[src/rtl/scoreboard_hazard_unit_if.sv]
// ID-stage <-> hazard-unit bundle for scoreboard_hazard_unit.
// Handshake: id_valid marks a decoded instruction sitting in ID; the
// instruction is consumed only on a cycle where issue=1 (that is, valid with
// no hazard, no flush and no pipe_hold). While issue=0 the ID stage keeps the
// same instruction and id_* fields stable.
interface scoreboard_hazard_unit_if #(
    parameter int REG_AW = 5,
    parameter int LAT_W  = 3,
    parameter int CNT_W  = 32
);
    logic              id_valid;
    logic [REG_AW-1:0] id_rs1;
    logic              id_use_rs1;
    logic [REG_AW-1:0] id_rs2;
    logic              id_use_rs2;
    logic [REG_AW-1:0] id_rd;
    logic              id_regWrite;
    logic [LAT_W-1:0]  id_lat;
    logic              pipe_hold;
    logic              flush;
    logic              stall;
    logic              stall_rs1;
    logic              stall_rs2;
    logic              stall_waw;
    logic              issue;
    logic [CNT_W-1:0]  stall_count;

    // ID stage side: presents the instruction, receives the stall decision.
    modport master (
        output id_valid, id_rs1, id_use_rs1, id_rs2, id_use_rs2,
               id_rd, id_regWrite, id_lat, pipe_hold, flush,
        input  stall, stall_rs1, stall_rs2, stall_waw, issue, stall_count
    );

    // Hazard unit side.
    modport slave (
        input  id_valid, id_rs1, id_use_rs1, id_rs2, id_use_rs2,
               id_rd, id_regWrite, id_lat, pipe_hold, flush,
        output stall, stall_rs1, stall_rs2, stall_waw, issue, stall_count
    );
endinterface

[src/rtl/scoreboard_hazard_unit.sv]
// Per-register latency scoreboard beside the ID stage. Each register holds the
// number of cycles until its in-flight result becomes forwardable; RAW on
// rs1/rs2 and WAW on rd are decided combinationally from those counts.
module scoreboard_hazard_unit #(
    parameter int NUM_REGS = 32,
    parameter int REG_AW   = 5,
    parameter int LAT_W    = 3,
    parameter int CNT_W    = 32
) (
    input  logic                     clk,
    input  logic                     rst,
    scoreboard_hazard_unit_if.slave  bus
);
    // Entry 0 is never written, so it stays zero and x0 never looks busy.
    logic [LAT_W-1:0] cnt [NUM_REGS];
    logic [LAT_W-1:0] eff_lat;
    logic [LAT_W-1:0] lat_m1;
    logic             haz_rs1;
    logic             haz_rs2;
    logic             haz_waw;
    logic             haz_any;
    logic             issue_int;
    logic [CNT_W-1:0] stall_cnt;

    // Hazard detection from the current counts; all outputs are held low in reset.
    always_comb begin
        eff_lat   = (bus.id_lat == '0) ? LAT_W'(1) : bus.id_lat;
        lat_m1    = eff_lat - LAT_W'(1);
        haz_rs1   = !rst && bus.id_valid && bus.id_use_rs1 &&
                    (bus.id_rs1 != '0) && (cnt[bus.id_rs1] != '0);
        haz_rs2   = !rst && bus.id_valid && bus.id_use_rs2 &&
                    (bus.id_rs2 != '0) && (cnt[bus.id_rs2] != '0);
        // An older write finishing after this one would leave a stale rd.
        haz_waw   = !rst && bus.id_valid && bus.id_regWrite &&
                    (bus.id_rd != '0) && (cnt[bus.id_rd] > lat_m1);
        haz_any   = haz_rs1 || haz_rs2 || haz_waw;
        issue_int = !rst && bus.id_valid && !haz_any && !bus.flush && !bus.pipe_hold;
    end

    assign bus.stall_rs1   = haz_rs1;
    assign bus.stall_rs2   = haz_rs2;
    assign bus.stall_waw   = haz_waw;
    assign bus.stall       = haz_any;
    assign bus.issue       = issue_int;
    assign bus.stall_count = stall_cnt;

    // Scoreboard: count down while the pipe moves; a new issue overrides its entry.
    always_ff @(posedge clk) begin
        if (rst) begin
            for (int r = 0; r < NUM_REGS; r++) begin
                cnt[r] <= '0;
            end
        end else if (!bus.pipe_hold) begin
            for (int r = 0; r < NUM_REGS; r++) begin
                if (cnt[r] != '0) begin
                    cnt[r] <= cnt[r] - LAT_W'(1);
                end
            end
            if (issue_int && bus.id_regWrite && (bus.id_rd != '0)) begin
                cnt[bus.id_rd] <= lat_m1;
            end
        end
    end

    // Stall-cycle performance counter, saturating at all-ones.
    always_ff @(posedge clk) begin
        if (rst) begin
            stall_cnt <= '0;
        end else if (haz_any && (stall_cnt != '1)) begin
            stall_cnt <= stall_cnt + CNT_W'(1);
        end
    end
endmodule

[src/flat_wrapper.sv]
// flat-port wrapper written by rule: the top's interface ports become plain ports
module scoreboard_hazard_unit_flat 
#(
    parameter int NUM_REGS = 32,
    parameter int REG_AW   = 5,
    parameter int LAT_W    = 3,
    parameter int CNT_W    = 32
)
  (clk, rst, bus_id_valid, bus_id_rs1, bus_id_use_rs1, bus_id_rs2, bus_id_use_rs2, bus_id_rd, bus_id_regWrite, bus_id_lat, bus_pipe_hold, bus_flush, bus_stall, bus_stall_rs1, bus_stall_rs2, bus_stall_waw, bus_issue, bus_stall_count);
  scoreboard_hazard_unit_if #(.REG_AW(REG_AW), .LAT_W(LAT_W), .CNT_W(CNT_W)) bus_i ();
  input  logic clk;
  input  logic rst;
  input wire logic [$bits(bus_i.id_valid)-1:0] bus_id_valid;
  input wire logic [$bits(bus_i.id_rs1)-1:0] bus_id_rs1;
  input wire logic [$bits(bus_i.id_use_rs1)-1:0] bus_id_use_rs1;
  input wire logic [$bits(bus_i.id_rs2)-1:0] bus_id_rs2;
  input wire logic [$bits(bus_i.id_use_rs2)-1:0] bus_id_use_rs2;
  input wire logic [$bits(bus_i.id_rd)-1:0] bus_id_rd;
  input wire logic [$bits(bus_i.id_regWrite)-1:0] bus_id_regWrite;
  input wire logic [$bits(bus_i.id_lat)-1:0] bus_id_lat;
  input wire logic [$bits(bus_i.pipe_hold)-1:0] bus_pipe_hold;
  input wire logic [$bits(bus_i.flush)-1:0] bus_flush;
  output wire logic [$bits(bus_i.stall)-1:0] bus_stall;
  output wire logic [$bits(bus_i.stall_rs1)-1:0] bus_stall_rs1;
  output wire logic [$bits(bus_i.stall_rs2)-1:0] bus_stall_rs2;
  output wire logic [$bits(bus_i.stall_waw)-1:0] bus_stall_waw;
  output wire logic [$bits(bus_i.issue)-1:0] bus_issue;
  output wire logic [$bits(bus_i.stall_count)-1:0] bus_stall_count;
  assign bus_i.id_valid = bus_id_valid;
  assign bus_i.id_rs1 = bus_id_rs1;
  assign bus_i.id_use_rs1 = bus_id_use_rs1;
  assign bus_i.id_rs2 = bus_id_rs2;
  assign bus_i.id_use_rs2 = bus_id_use_rs2;
  assign bus_i.id_rd = bus_id_rd;
  assign bus_i.id_regWrite = bus_id_regWrite;
  assign bus_i.id_lat = bus_id_lat;
  assign bus_i.pipe_hold = bus_pipe_hold;
  assign bus_i.flush = bus_flush;
  assign bus_stall = bus_i.stall;
  assign bus_stall_rs1 = bus_i.stall_rs1;
  assign bus_stall_rs2 = bus_i.stall_rs2;
  assign bus_stall_waw = bus_i.stall_waw;
  assign bus_issue = bus_i.issue;
  assign bus_stall_count = bus_i.stall_count;
  scoreboard_hazard_unit #(.NUM_REGS(NUM_REGS), .REG_AW(REG_AW), .LAT_W(LAT_W), .CNT_W(CNT_W)) u_core (.clk(clk), .rst(rst), .bus(bus_i));
endmodule
[config.mk]
export PLATFORM = asap7
export DESIGN_NAME = scoreboard_hazard_unit_flat
export DESIGN_NICKNAME = d
export VERILOG_FILES = /design/src/rtl/scoreboard_hazard_unit_if.sv /design/src/rtl/scoreboard_hazard_unit.sv /design/src/flat_wrapper.sv
export SDC_FILE = /design/constraint.sdc
export NUM_CORES = 1
export LEC_CHECK = 0
export BUFFER_PORTS_ARGS = -buffer_cell BUFx2_ASAP7_75t_R
export CELL_PAD_IN_SITES_DETAIL_PLACEMENT = 1
export CELL_PAD_IN_SITES_GLOBAL_PLACEMENT = 1
export CORE_MARGIN = 2
export CORE_UTILIZATION = 44
export CORNER = WC
export DETAILED_ROUTE_END_ITERATION = 7
export PLACE_DENSITY_LB_ADDON = 0.1
export REMOVE_ABC_BUFFERS = 1
export SYNTH_ARGS = -nofsm -noshare
export SYNTH_HDL_FRONTEND = slang
export SYNTH_SLANG_ARGS = --single-unit
[constraint.sdc]
# times in ps, capacitances in fF
create_clock -name clk -period 1008 [get_ports clk]
set_input_delay 252 -clock clk [delete_from_list [all_inputs] [get_ports clk]]
set_output_delay 252 -clock clk [all_outputs]
set_load 1 [all_outputs]
==> impl_results.md, run 1 <==
- Normalized max-slew margin: 0.2130
- Global route total overflow: 0
- Vias/cell: 8.718
- Synth warn: 1
- Highest Clock Rate: 1002 MHz
- CTS clk-pin slew, worst paths: 22 ps
- GPL Wtd Cong: 0.6293
- Period utilization: 0.9897
- Vias in the first global route: 11,400
- Maximum VDD drop: 1.015 mV
- CTS tree: done
- Mapped cell area: 146.4 um^2
- CTS Hold Buffers Added: 0
- Synth cell types: 38
- Sequential share of the synthesized area: 0.2550
- Most common cell after layout, fill and taps aside: OR3x1
- DP Cell Count: 1,453
- Final setup margin: 10.40 ps
- GRT Resource Usage Total: 0.1050
- Layout Cells excl Fill: 1,493
- Initial DRC Count: 439
- Die Width: 22.24 um
- H-Tree Depth: 4
- Total Wirelength: 4540 um
- Min Tclk post-route: 997.6 ps
- Critical path arrival: 746 ps
- CP startpoint kind: input pin
- Power Dens Cells: 2027 nW/um^2
- Synthesized flop and latch total: 128
- Diodes inserted: 0
- DP HPWL: 3254 um
- Hold path start: u_core.bus.stall_count[31]
- Routed wire per std cell: 3.041 um
- Routed Antenna Nets: 0
- Reg-to-Reg Start: u_core.cnt[14][0]
- Setup violators final: 0
- Avg Cell Area, Syn: 0.1102 um^2
- Worst-Margin Slew: 251.8 ps
- CTS Root Cell: BUFx4
- CTS Buf Count: 17
- Pleak: 2269 nW
- # IOs: 63
- Final Hold Vio Count: 0
- Crit path kind: input pin to output pin
- Die area: 494.5 um^2
- Max-cap violations: 0
- Post-Syn Instances: 1,328
- Slew Limit Fails: 0
- Die H: 22.24 um
- Nets: 1,374
- Clk buf depth: 2
- Via count: 13,020
- Area Growth Syn to Fin: 8.427%
- Global-route wire length before repair: 6629 um
- Num Clock Sinks: 128
- Clk_skew: 8.400 ps
- PortBufs: 62
- Drt first pass iters: 4
- RSZ-0062 raised after global routing: false
- WP data required: 756 ps
- Clock latency on the worst-skew pair: 130 ps
- Pre-CTS WS: -20.56 ps
- Crit path from: bus_id_rd[3]
- Core ar.: 323.3 um^2
- Share of layout cells above drive strength 1: 0.2616
- Commonest cells after routing, fill and taps aside: 159 x OR3x1, 130 x INVx1, 128 x DFFHQNx1, 119 x AO21x1, 93 x AND3x1
- DRC: 0
- Worst setup EP type: output pin
- FP Rows: 66
- Outcome: finished clean
- Initial core utilization: 0.4527
- Largest net degree at the start of global routing: 118
- Worst Path Max Fanout: 10
- Hold Path Class: register to register
==> metal layers <==
metal	wire (um)	vias to the layer above	share of wire	GRT usage
M3	2246	817	0.49	0.2162
M6	0	0	0	0
M2	1743	7319	0.38	0.2433
M5	91	0	0.020	0.01759
M1	-	4796	-	-
M4	458	84	0.10	0.02861
M7	0	-	0	0
==> worst max-delay path: stages <==
cell and delay [ps]:
BUFx2 45, BUFx2 51, AND4x1 36, OA211x2 58, OR4x1 62, OR4x1 62
AO221x1 57, AOI21x1 39, BUFx6f 39, INVx6 11, BUFx2 29
==> state kept, by name, indices dropped and copies added, names as in the netlist <==
signal / flops
u_core.bus.stall_count: 32
u_core.cnt: 96
==> timing repair <==
action                                  4_1_cts  5_1_grt
endpoints found under the setup margin        2        2
pin swaps                                     0        3
gates resized for setup                       1       13
gates cloned                                  0        1
setup buffers                                 0        6
==> power by group <==
part / leakage [nW] / internal [mW] / total, mW / switching (mW)
Combinational: 1810 / 0.0158 / 0.0463 / 0.0286
Clock: 134 / 0.101 / 0.155 / 0.0540
Sequential: 320 / 0.119 / 0.120 / 0.000710
Total: 2270 / 0.236 / 0.322 / 0.0833
==> metrics by stage <==
| step | hold WS [ps] | utilization | TNS [ps] | total power [mW] | instance area (um^2) |
|---|---|---|---|---|---|
| 2_1_floorplan | 78.43 | - | -29797 | 0.1507 | 138.1 |
| 3_3_place_gp | 82.22 | 0.4657 | -222.5 | 0.1684 | 150.6 |
| 3_5_place_dp | 82.48 | 0.4657 | -191.4 | 0.1684 | 150.6 |
| 4_1_cts | 82.99 | 0.4859 | 0 | 0.3201 | 157.1 |
| 5_1_grt | 87.08 | 0.4908 | 0 | 0.3285 | 158.7 |
| 6_report | 83.20 | 0.4908 | 0 | 0.3218 | 158.7 |
==> path summary, 6_finish.rpt <==
check	endpoint	slack [ps]	cells after the start
setup / recovery	bus_stall	10	11
hold / removal	u_core.bus.stall_count[31]	83	1
setup reg to reg	u_core.cnt[9][2]	192	13
hold reg to reg	u_core.bus.stall_count[31]	83	1
==> area by class of cell <==
class	instances	area, um^2
Clock buffer	26	5.963
Clock inverter	6	0.5395
Fill cell	2312	164.6
Inverter	137	6.211
Multi-Input combinational cell	953	94.87
Sequential cell	128	37.32
Tap cell	132	3.849
Timing Repair Buffer	111	9.944
==> synthesized netlist by cell type, drive strengths merged <==
master | n | area, um^2
OA211 | 61 | 7.115
OR4 | 26 | 2.654
OR5 | 18 | 2.100
AND4 | 29 | 2.960
AO211 | 1 | 0.2333
AND5 | 30 | 3.499
OR2 | 21 | 1.837
XNOR2 | 2 | 0.3208
OAI22 | 1 | 0.1458
AO33 | 1 | 0.1458
AND3 | 93 | 8.136
OR3 | 159 | 13.91
INV | 137 | 6.022
AO22 | 2 | 0.2624
OA31 | 2 | 0.4374
AO221 | 7 | 1.021
OA221 | 1 | 0.2333
OAI21 | 49 | 5.715
AO21 | 119 | 10.41
NOR3 | 2 | 0.3208
AOI221 | 2 | 0.4082
AO32 | 11 | 1.283
OA22 | 3 | 0.4374
AOI211 | 7 | 1.225
AND2 | 29 | 2.537
AO31 | 4 | 0.9331
OA21 | 71 | 7.246
AOI22 | 2 | 0.2916
DFFHQN | 128 | 37.32
NAND2 | 90 | 7.873
XOR2 | 8 | 1.283
BUF | 110 | 8.267
NOR2 | 74 | 6.474
NAND3 | 1 | 0.1604
AOI21 | 27 | 3.149
==> cell families (layout without fill, tap and decap cells) <==
logic type	after synthesis	in the layout	share of synthesized area
xor gates and xnor gates	10	10	0.01096
AOI/OAI and AO/OA	371	371	0.2780
buffers and inverters	247	280	0.09762
DFF	128	128	0.2550
and+or+nand+nor	572	572	0.3584
No activity file was read; power rests on OpenSTA's default activity.
==> inputs of run 2 (changes only) <==
- REMOVE_ABC_BUFFERS: 1 -> default
==> run 2 against run 1 <==
  * Worst hold slack improved by 0.55 ps
  * Sequential share of layout area is 0.27 points higher
  * Die area unchanged
  * Worst setup slack gained 0.27 ps
  * Utilization shrank 0.56 points
  * Non-clock buffer count stayed put
  * Routed wire length decreased by 3.3%
  * Clock power is 10% lower
  * Critical path type unchanged
==> impl_results.md, run 2 (same netlist as run 1, synthesis figures left out) <==
- Outcome: finished clean
- H-Tree Depth: 4
- Slew Limit Fails: 0
- Worst-Margin Slew: 270.2 ps
- Global route total overflow: 0
- CP delay by family, top: compound AO/OA/AOI/OAI gates
- Final core occ: 0.4852
- Crit path kind: input pin to output pin
- Initial DRC Count: 250
- CTS tree: done
- Overall Power: 0.3039 mW
- Register name with the most flops: u_core.cnt
- Largest net degree at the start of global routing: 86
- CTS Root Cell: BUFx4
- Max reg flops: 96
- Hold depth: 1
- Maximum VDD drop: 0.8685 mV
- Final setup margin: 10.67 ps
- RSZ-0062 raised after global routing: false
- Commonest cells after routing, fill and taps aside: 159 x OR3x1, 133 x INVx1, 128 x DFFHQNx1, 119 x AO21x1, 94 x BUFx2
- Crit path depth: 11
- Postcts setup bufs: 0
- Vias/cell: 8.562
- Drt first pass iters: 4
- Diodes inserted: 0
- Nets: 1,374
- DP HPWL: 3216 um
- Max incr delay on CP: 80 ps
- WP data required: 756 ps
- GPL Wtd Cong: 0.6275
- Routed wire per std cell: 2.940 um
- Worst Path Max Fanout: 11
- DRC: 0
- Worst setup EP type: output pin
- Vias in the first global route: 11,440
- Clk_skew: 8.886 ps
- Min Tclk post-route: 997.3 ps
- Clk buf depth: 2
- Period utilization: 0.9894
- Final Hold Vio Count: 0
- DR WL M3: 2080 um
- Most common cell after layout, fill and taps aside: OR3x1
- Global-route wire length before repair: 6488 um
- CTS Buf Count: 17
- FP Rows: 66
- Max-cap violations: 0
- Critical path arrival: 745 ps
- Setup violators final: 0
- Crit-path cells: BUFx2 -> AND4x1 -> OA211x2 -> AO21x1 -> OR5x1 -> OR3x1 -> AO221x1 -> AOI21x1 -> BUFx6f -> INVx6 -> BUFx2
- Syn nets: 1,354
- CTS Hold Buffers Added: 0
- Share of layout cells above drive strength 1: 0.2579
- Die H: 22.24 um
- Pre-CTS WS: 12.17 ps
- Most common cell on crit path: BUFx2
- CTS resizes: 0
- Routed Antenna Nets: 0
- Core ar.: 323.3 um^2
- Total Wirelength: 4389 um
- Normalized max-slew margin: 0.1558
- Num Clock Sinks: 128
- Area Growth Syn to Fin: 7.182%
- Die Width: 22.24 um
- CP startpoint kind: input pin
- GRT Resource Usage Total: 0.1025
- Via count: 12,780
- Worst Reg-to-Reg Cells: 9
- PortBufs: 62
- CTS clk-pin slew, worst paths: 23 ps
- Top layer in use: M5
- Hold Path Class: register to register
- Pleak: 2210 nW
- # IOs: 63
- Slowest CP cell: OR5x1
- CP bufs+invs: 4
- Power Dens Cells: 1937 nW/um^2
- Highest Clock Rate: 1003 MHz
- DRT M2 WL: 1779 um
- Clock latency on the worst-skew pair: 129 ps
- Routed wire length on M4: 440 um
- Initial core utilization: 0.4527
- Die area: 494.5 um^2
run 2: changes by cell type in the layout (fill, tap and decap cells not counted):
| cell | before | now |
|---|---|---|
| BUFx12f | 2 | 1 |
| BUFx2 | 84 | 94 |
| BUFx24 | 5 | 2 |
| BUFx4 | 3 | 2 |
| BUFx5 | 3 | 4 |
| BUFx6f | 11 | 3 |
| CKINVDCx5p33 | 0 | 1 |
| INVx1 | 130 | 133 |
| INVx2 | 2 | 1 |
| INVx5 | 2 | 1 |
| NOR2x1 | 72 | 74 |
| NOR2x2 | 2 | 0 |
run 2: per-stage QoR:
stage          TNS (ps)  hold WS [ps]  area, um^2  cells
6_report              0         83.76       156.9   1493
5_1_grt               0         87.58       156.9   1493
4_1_cts               0         84.13       156.8   1493
3_5_place_dp          0         83.23       150.8   1461
3_3_place_gp          0         82.34       150.8   1461
2_1_floorplan    -5.476         79.02       146.5   1328
run 2: area by class of cell:
class | count | area [um^2]
Multi-Input combinational cell | 953 | 94.76
Fill cell | 2346 | 166.4
Clock inverter | 8 | 0.9040
Sequential cell | 128 | 37.32
Clock buffer | 24 | 5.088
Timing Repair Buffer | 111 | 8.821
Tap cell | 132 | 3.849
Inverter | 137 | 6.138
run 2: final timing paths:
check                              from                         end  slack (ps)
max reg2reg   u_core.bus.stall_count[2]  u_core.bus.stall_count[23]         193
min          u_core.bus.stall_count[31]  u_core.bus.stall_count[31]          84
max                        bus_id_rd[2]                   bus_stall          11
min reg2reg  u_core.bus.stall_count[31]  u_core.bus.stall_count[31]          84
run 2: routing by layer:
metal  global-route usage  vias to the layer above
M2                 0.2437                     7186
M4                0.03239                       73
M5                0.01918                        0
M1                      -                     4796
M7                      0                        -
M3                 0.2009                      728
M6                      0                        0
run 2: power by group:
part | switching, mW | internal [mW] | leakage [nW]
logic | 0.0279 | 0.0145 | 1770
clock network | 0.0531 | 0.0860 | 117
registers | 0.000726 | 0.119 | 320
==> inputs of run 3 (changes only) <==
==> constraint.sdc (replaced) <==
# times in ps, capacitances in fF
create_clock -name clk -period 1008 [get_ports clk]
set_input_delay 252 -clock clk [delete_from_list [all_inputs] [get_ports clk]]
set_output_delay 252 -clock clk [all_outputs]
set_load 0.5 [all_outputs]
==> run 3 against run 2 <==
  * Sequential power about the same
  * Critical endpoint unchanged
  * Highest routed layer unchanged
  * Clock skew down 0.18 ps
  * First-iteration DRC count up 33%
  * Sequential cell count unchanged
  * Clock power down 8%
  * Power down 3.9%
  * Sequential share of layout area up 0.19 points
==> impl_results.md, run 3 (same netlist as run 1, synthesis figures left out) <==
- Outcome: finished clean
- Routed wire per std cell: 2.946 um
- DRT M2 WL: 1754 um
- Reg-to-Reg Start: u_core.bus.stall_count[2]
- Initial core utilization: 0.4527
- Vias/cell: 8.618
- Die H: 22.24 um
- Pleak: 2192 nW
- DR WL M3: 2050 um
- FP Rows: 66
- Setup violators final: 0
- Total Wirelength: 4381 um
- Power Dens Cells: 1876 nW/um^2
- WP data required: 756 ps
- Nets: 1,368
- CP endpoint: bus_stall
- Hold Path Class: register to register
- CTS Hold Buffers Added: 0
- CTS Buf Count: 17
- Pre-CTS WS: -8.612 ps
- DP HPWL: 3213 um
- PortBufs: 62
- H-Tree Depth: 4
- Routed Antenna Nets: 0
- Highest Clock Rate: 1009 MHz
- Commonest cells after routing, fill and taps aside: 159 x OR3x1, 132 x INVx1, 128 x DFFHQNx1, 119 x AO21x1, 93 x AND3x1
- RSZ-0062 raised after global routing: false
- Worst-Margin Slew: 267.0 ps
- Core ar.: 323.3 um^2
- Fillers: 2,302
- Max reg flops: 96
- Clock latency on the worst-skew pair: 129 ps
- Most common cell after layout, fill and taps aside: OR3x1
- Clk_skew: 8.707 ps
- GPL Wtd Cong: 0.6317
- Worst Path Max Fanout: 27
- Largest net degree at the start of global routing: 86
- Diodes inserted: 0
- Crit path kind: input pin to output pin
- Crit path from: bus_id_rd[1]
- Global-route wire length before repair: 6518 um
- Die Width: 22.24 um
- Max-cap violations: 0
- GRT Resource Usage Total: 0.1032
- CTS tree: done
- Worst R2R Setup Slack: 198 ps
- Syn nets: 1,354
- Initial DRC Count: 332
- Via count: 12,820
- DRC: 0
- Global route total overflow: 0
- # IOs: 63
- Worst setup EP type: output pin
- Maximum VDD drop: 1.198 mV
- CP startpoint kind: input pin
- CTS clk-pin slew, worst paths: 24 ps
- Share of layout cells above drive strength 1: 0.2554
- Vias in the first global route: 11,420
- Final Hold Vio Count: 0
- Slew Limit Fails: 0
- Num Clock Sinks: 128
- Register area: 37.32 um^2
- Min Tclk post-route: 991.5 ps
- Register name with the most flops: u_core.cnt
- Normalized max-slew margin: 0.1657
- Drt first pass iters: 4
- CTS Root Cell: BUFx4
- Reg2Reg Capture Point: u_core.bus.stall_count[23]
- Combined area of the multi-input logic cells: 94.76 um^2
- Routed wire length on M4: 478 um
- Critical path arrival: 740 ps
- Clk buf depth: 2
- Final setup margin: 16.49 ps
- Overall Power: 0.2920 mW
- Area Growth Syn to Fin: 6.345%
- Worst Reg-to-Reg Cells: 9
- Die area: 494.5 um^2
- Period utilization: 0.9836
[run 3: through the flow]
stage | hold slack (ps) | utilization | std cells | TNS [ps] | cell area, um^2
after floorplan | 79.02 | - | 1328 | -3.525 | 146.5
after global placement | 81.90 | 0.4645 | 1453 | -2.609 | 150.2
after detailed placement | 83.29 | 0.4645 | 1453 | -8.612 | 150.2
after CTS | 84.39 | 0.4814 | 1487 | 0 | 155.7
after global routing | 87.98 | 0.4814 | 1487 | 0 | 155.7
final | 83.76 | 0.4814 | 1487 | 0 | 155.7
[run 3: final cells by class]
class                      instances  share of cell area
clock inverter                    10            0.005714
multi-input combinational        953              0.6087
clock buffer                      22             0.02801
sequential                       128              0.2398
inverter                         137             0.03953
tap                              132             0.02473
timing repair buffer             105             0.05348
[run 3: what timing repair did]
| item | CTS | global route |
|---|---|---|
| gates resized for setup | 1 | 0 |
| setup buffers | 2 | 0 |
| endpoints found under the setup margin | 1 | 0 |
[run 3: worst min path at each step]
stage          cells after the start  slack (ps)                       start                    endpoint
2_1_floorplan                      1          79  u_core.bus.stall_count[31]  u_core.bus.stall_count[31]
3_3_place_gp                       1          82  u_core.bus.stall_count[31]  u_core.bus.stall_count[31]
3_5_place_dp                       1          83  u_core.bus.stall_count[31]  u_core.bus.stall_count[31]
4_1_cts                            1          84  u_core.bus.stall_count[31]  u_core.bus.stall_count[31]
5_1_grt                            1          88  u_core.bus.stall_count[31]  u_core.bus.stall_count[31]
6_report                           1          84  u_core.bus.stall_count[31]  u_core.bus.stall_count[31]
[run 3: where the power goes]
group / switching, mW / total (mW) / internal, mW
clock: 0.0531 / 0.128 / 0.0746
combinational: 0.0277 / 0.0437 / 0.0143
sequential: 0.000728 / 0.121 / 0.119
total: 0.0815 / 0.292 / 0.208
[run 3: routing by layer]
layer  track usage  up-vias  share of wire
M7               0        -              0
M6               0        0              0
M5         0.02268        0          0.022
M4         0.03478       83           0.11
M3          0.1995      787           0.47
M2          0.2438     7161           0.40
M1               -     4784              -
[run 3: worst max-delay path, cell delays in order]
cell and delay (ps):
BUFx3 27, BUFx6f 47, BUFx2 50, NAND2x1 15
OA211x2 58, OR5x1 75, OR3x1 48, AO221x1 51
AOI21x1 31, BUFx6f 36, INVx6 11, BUFx2 28
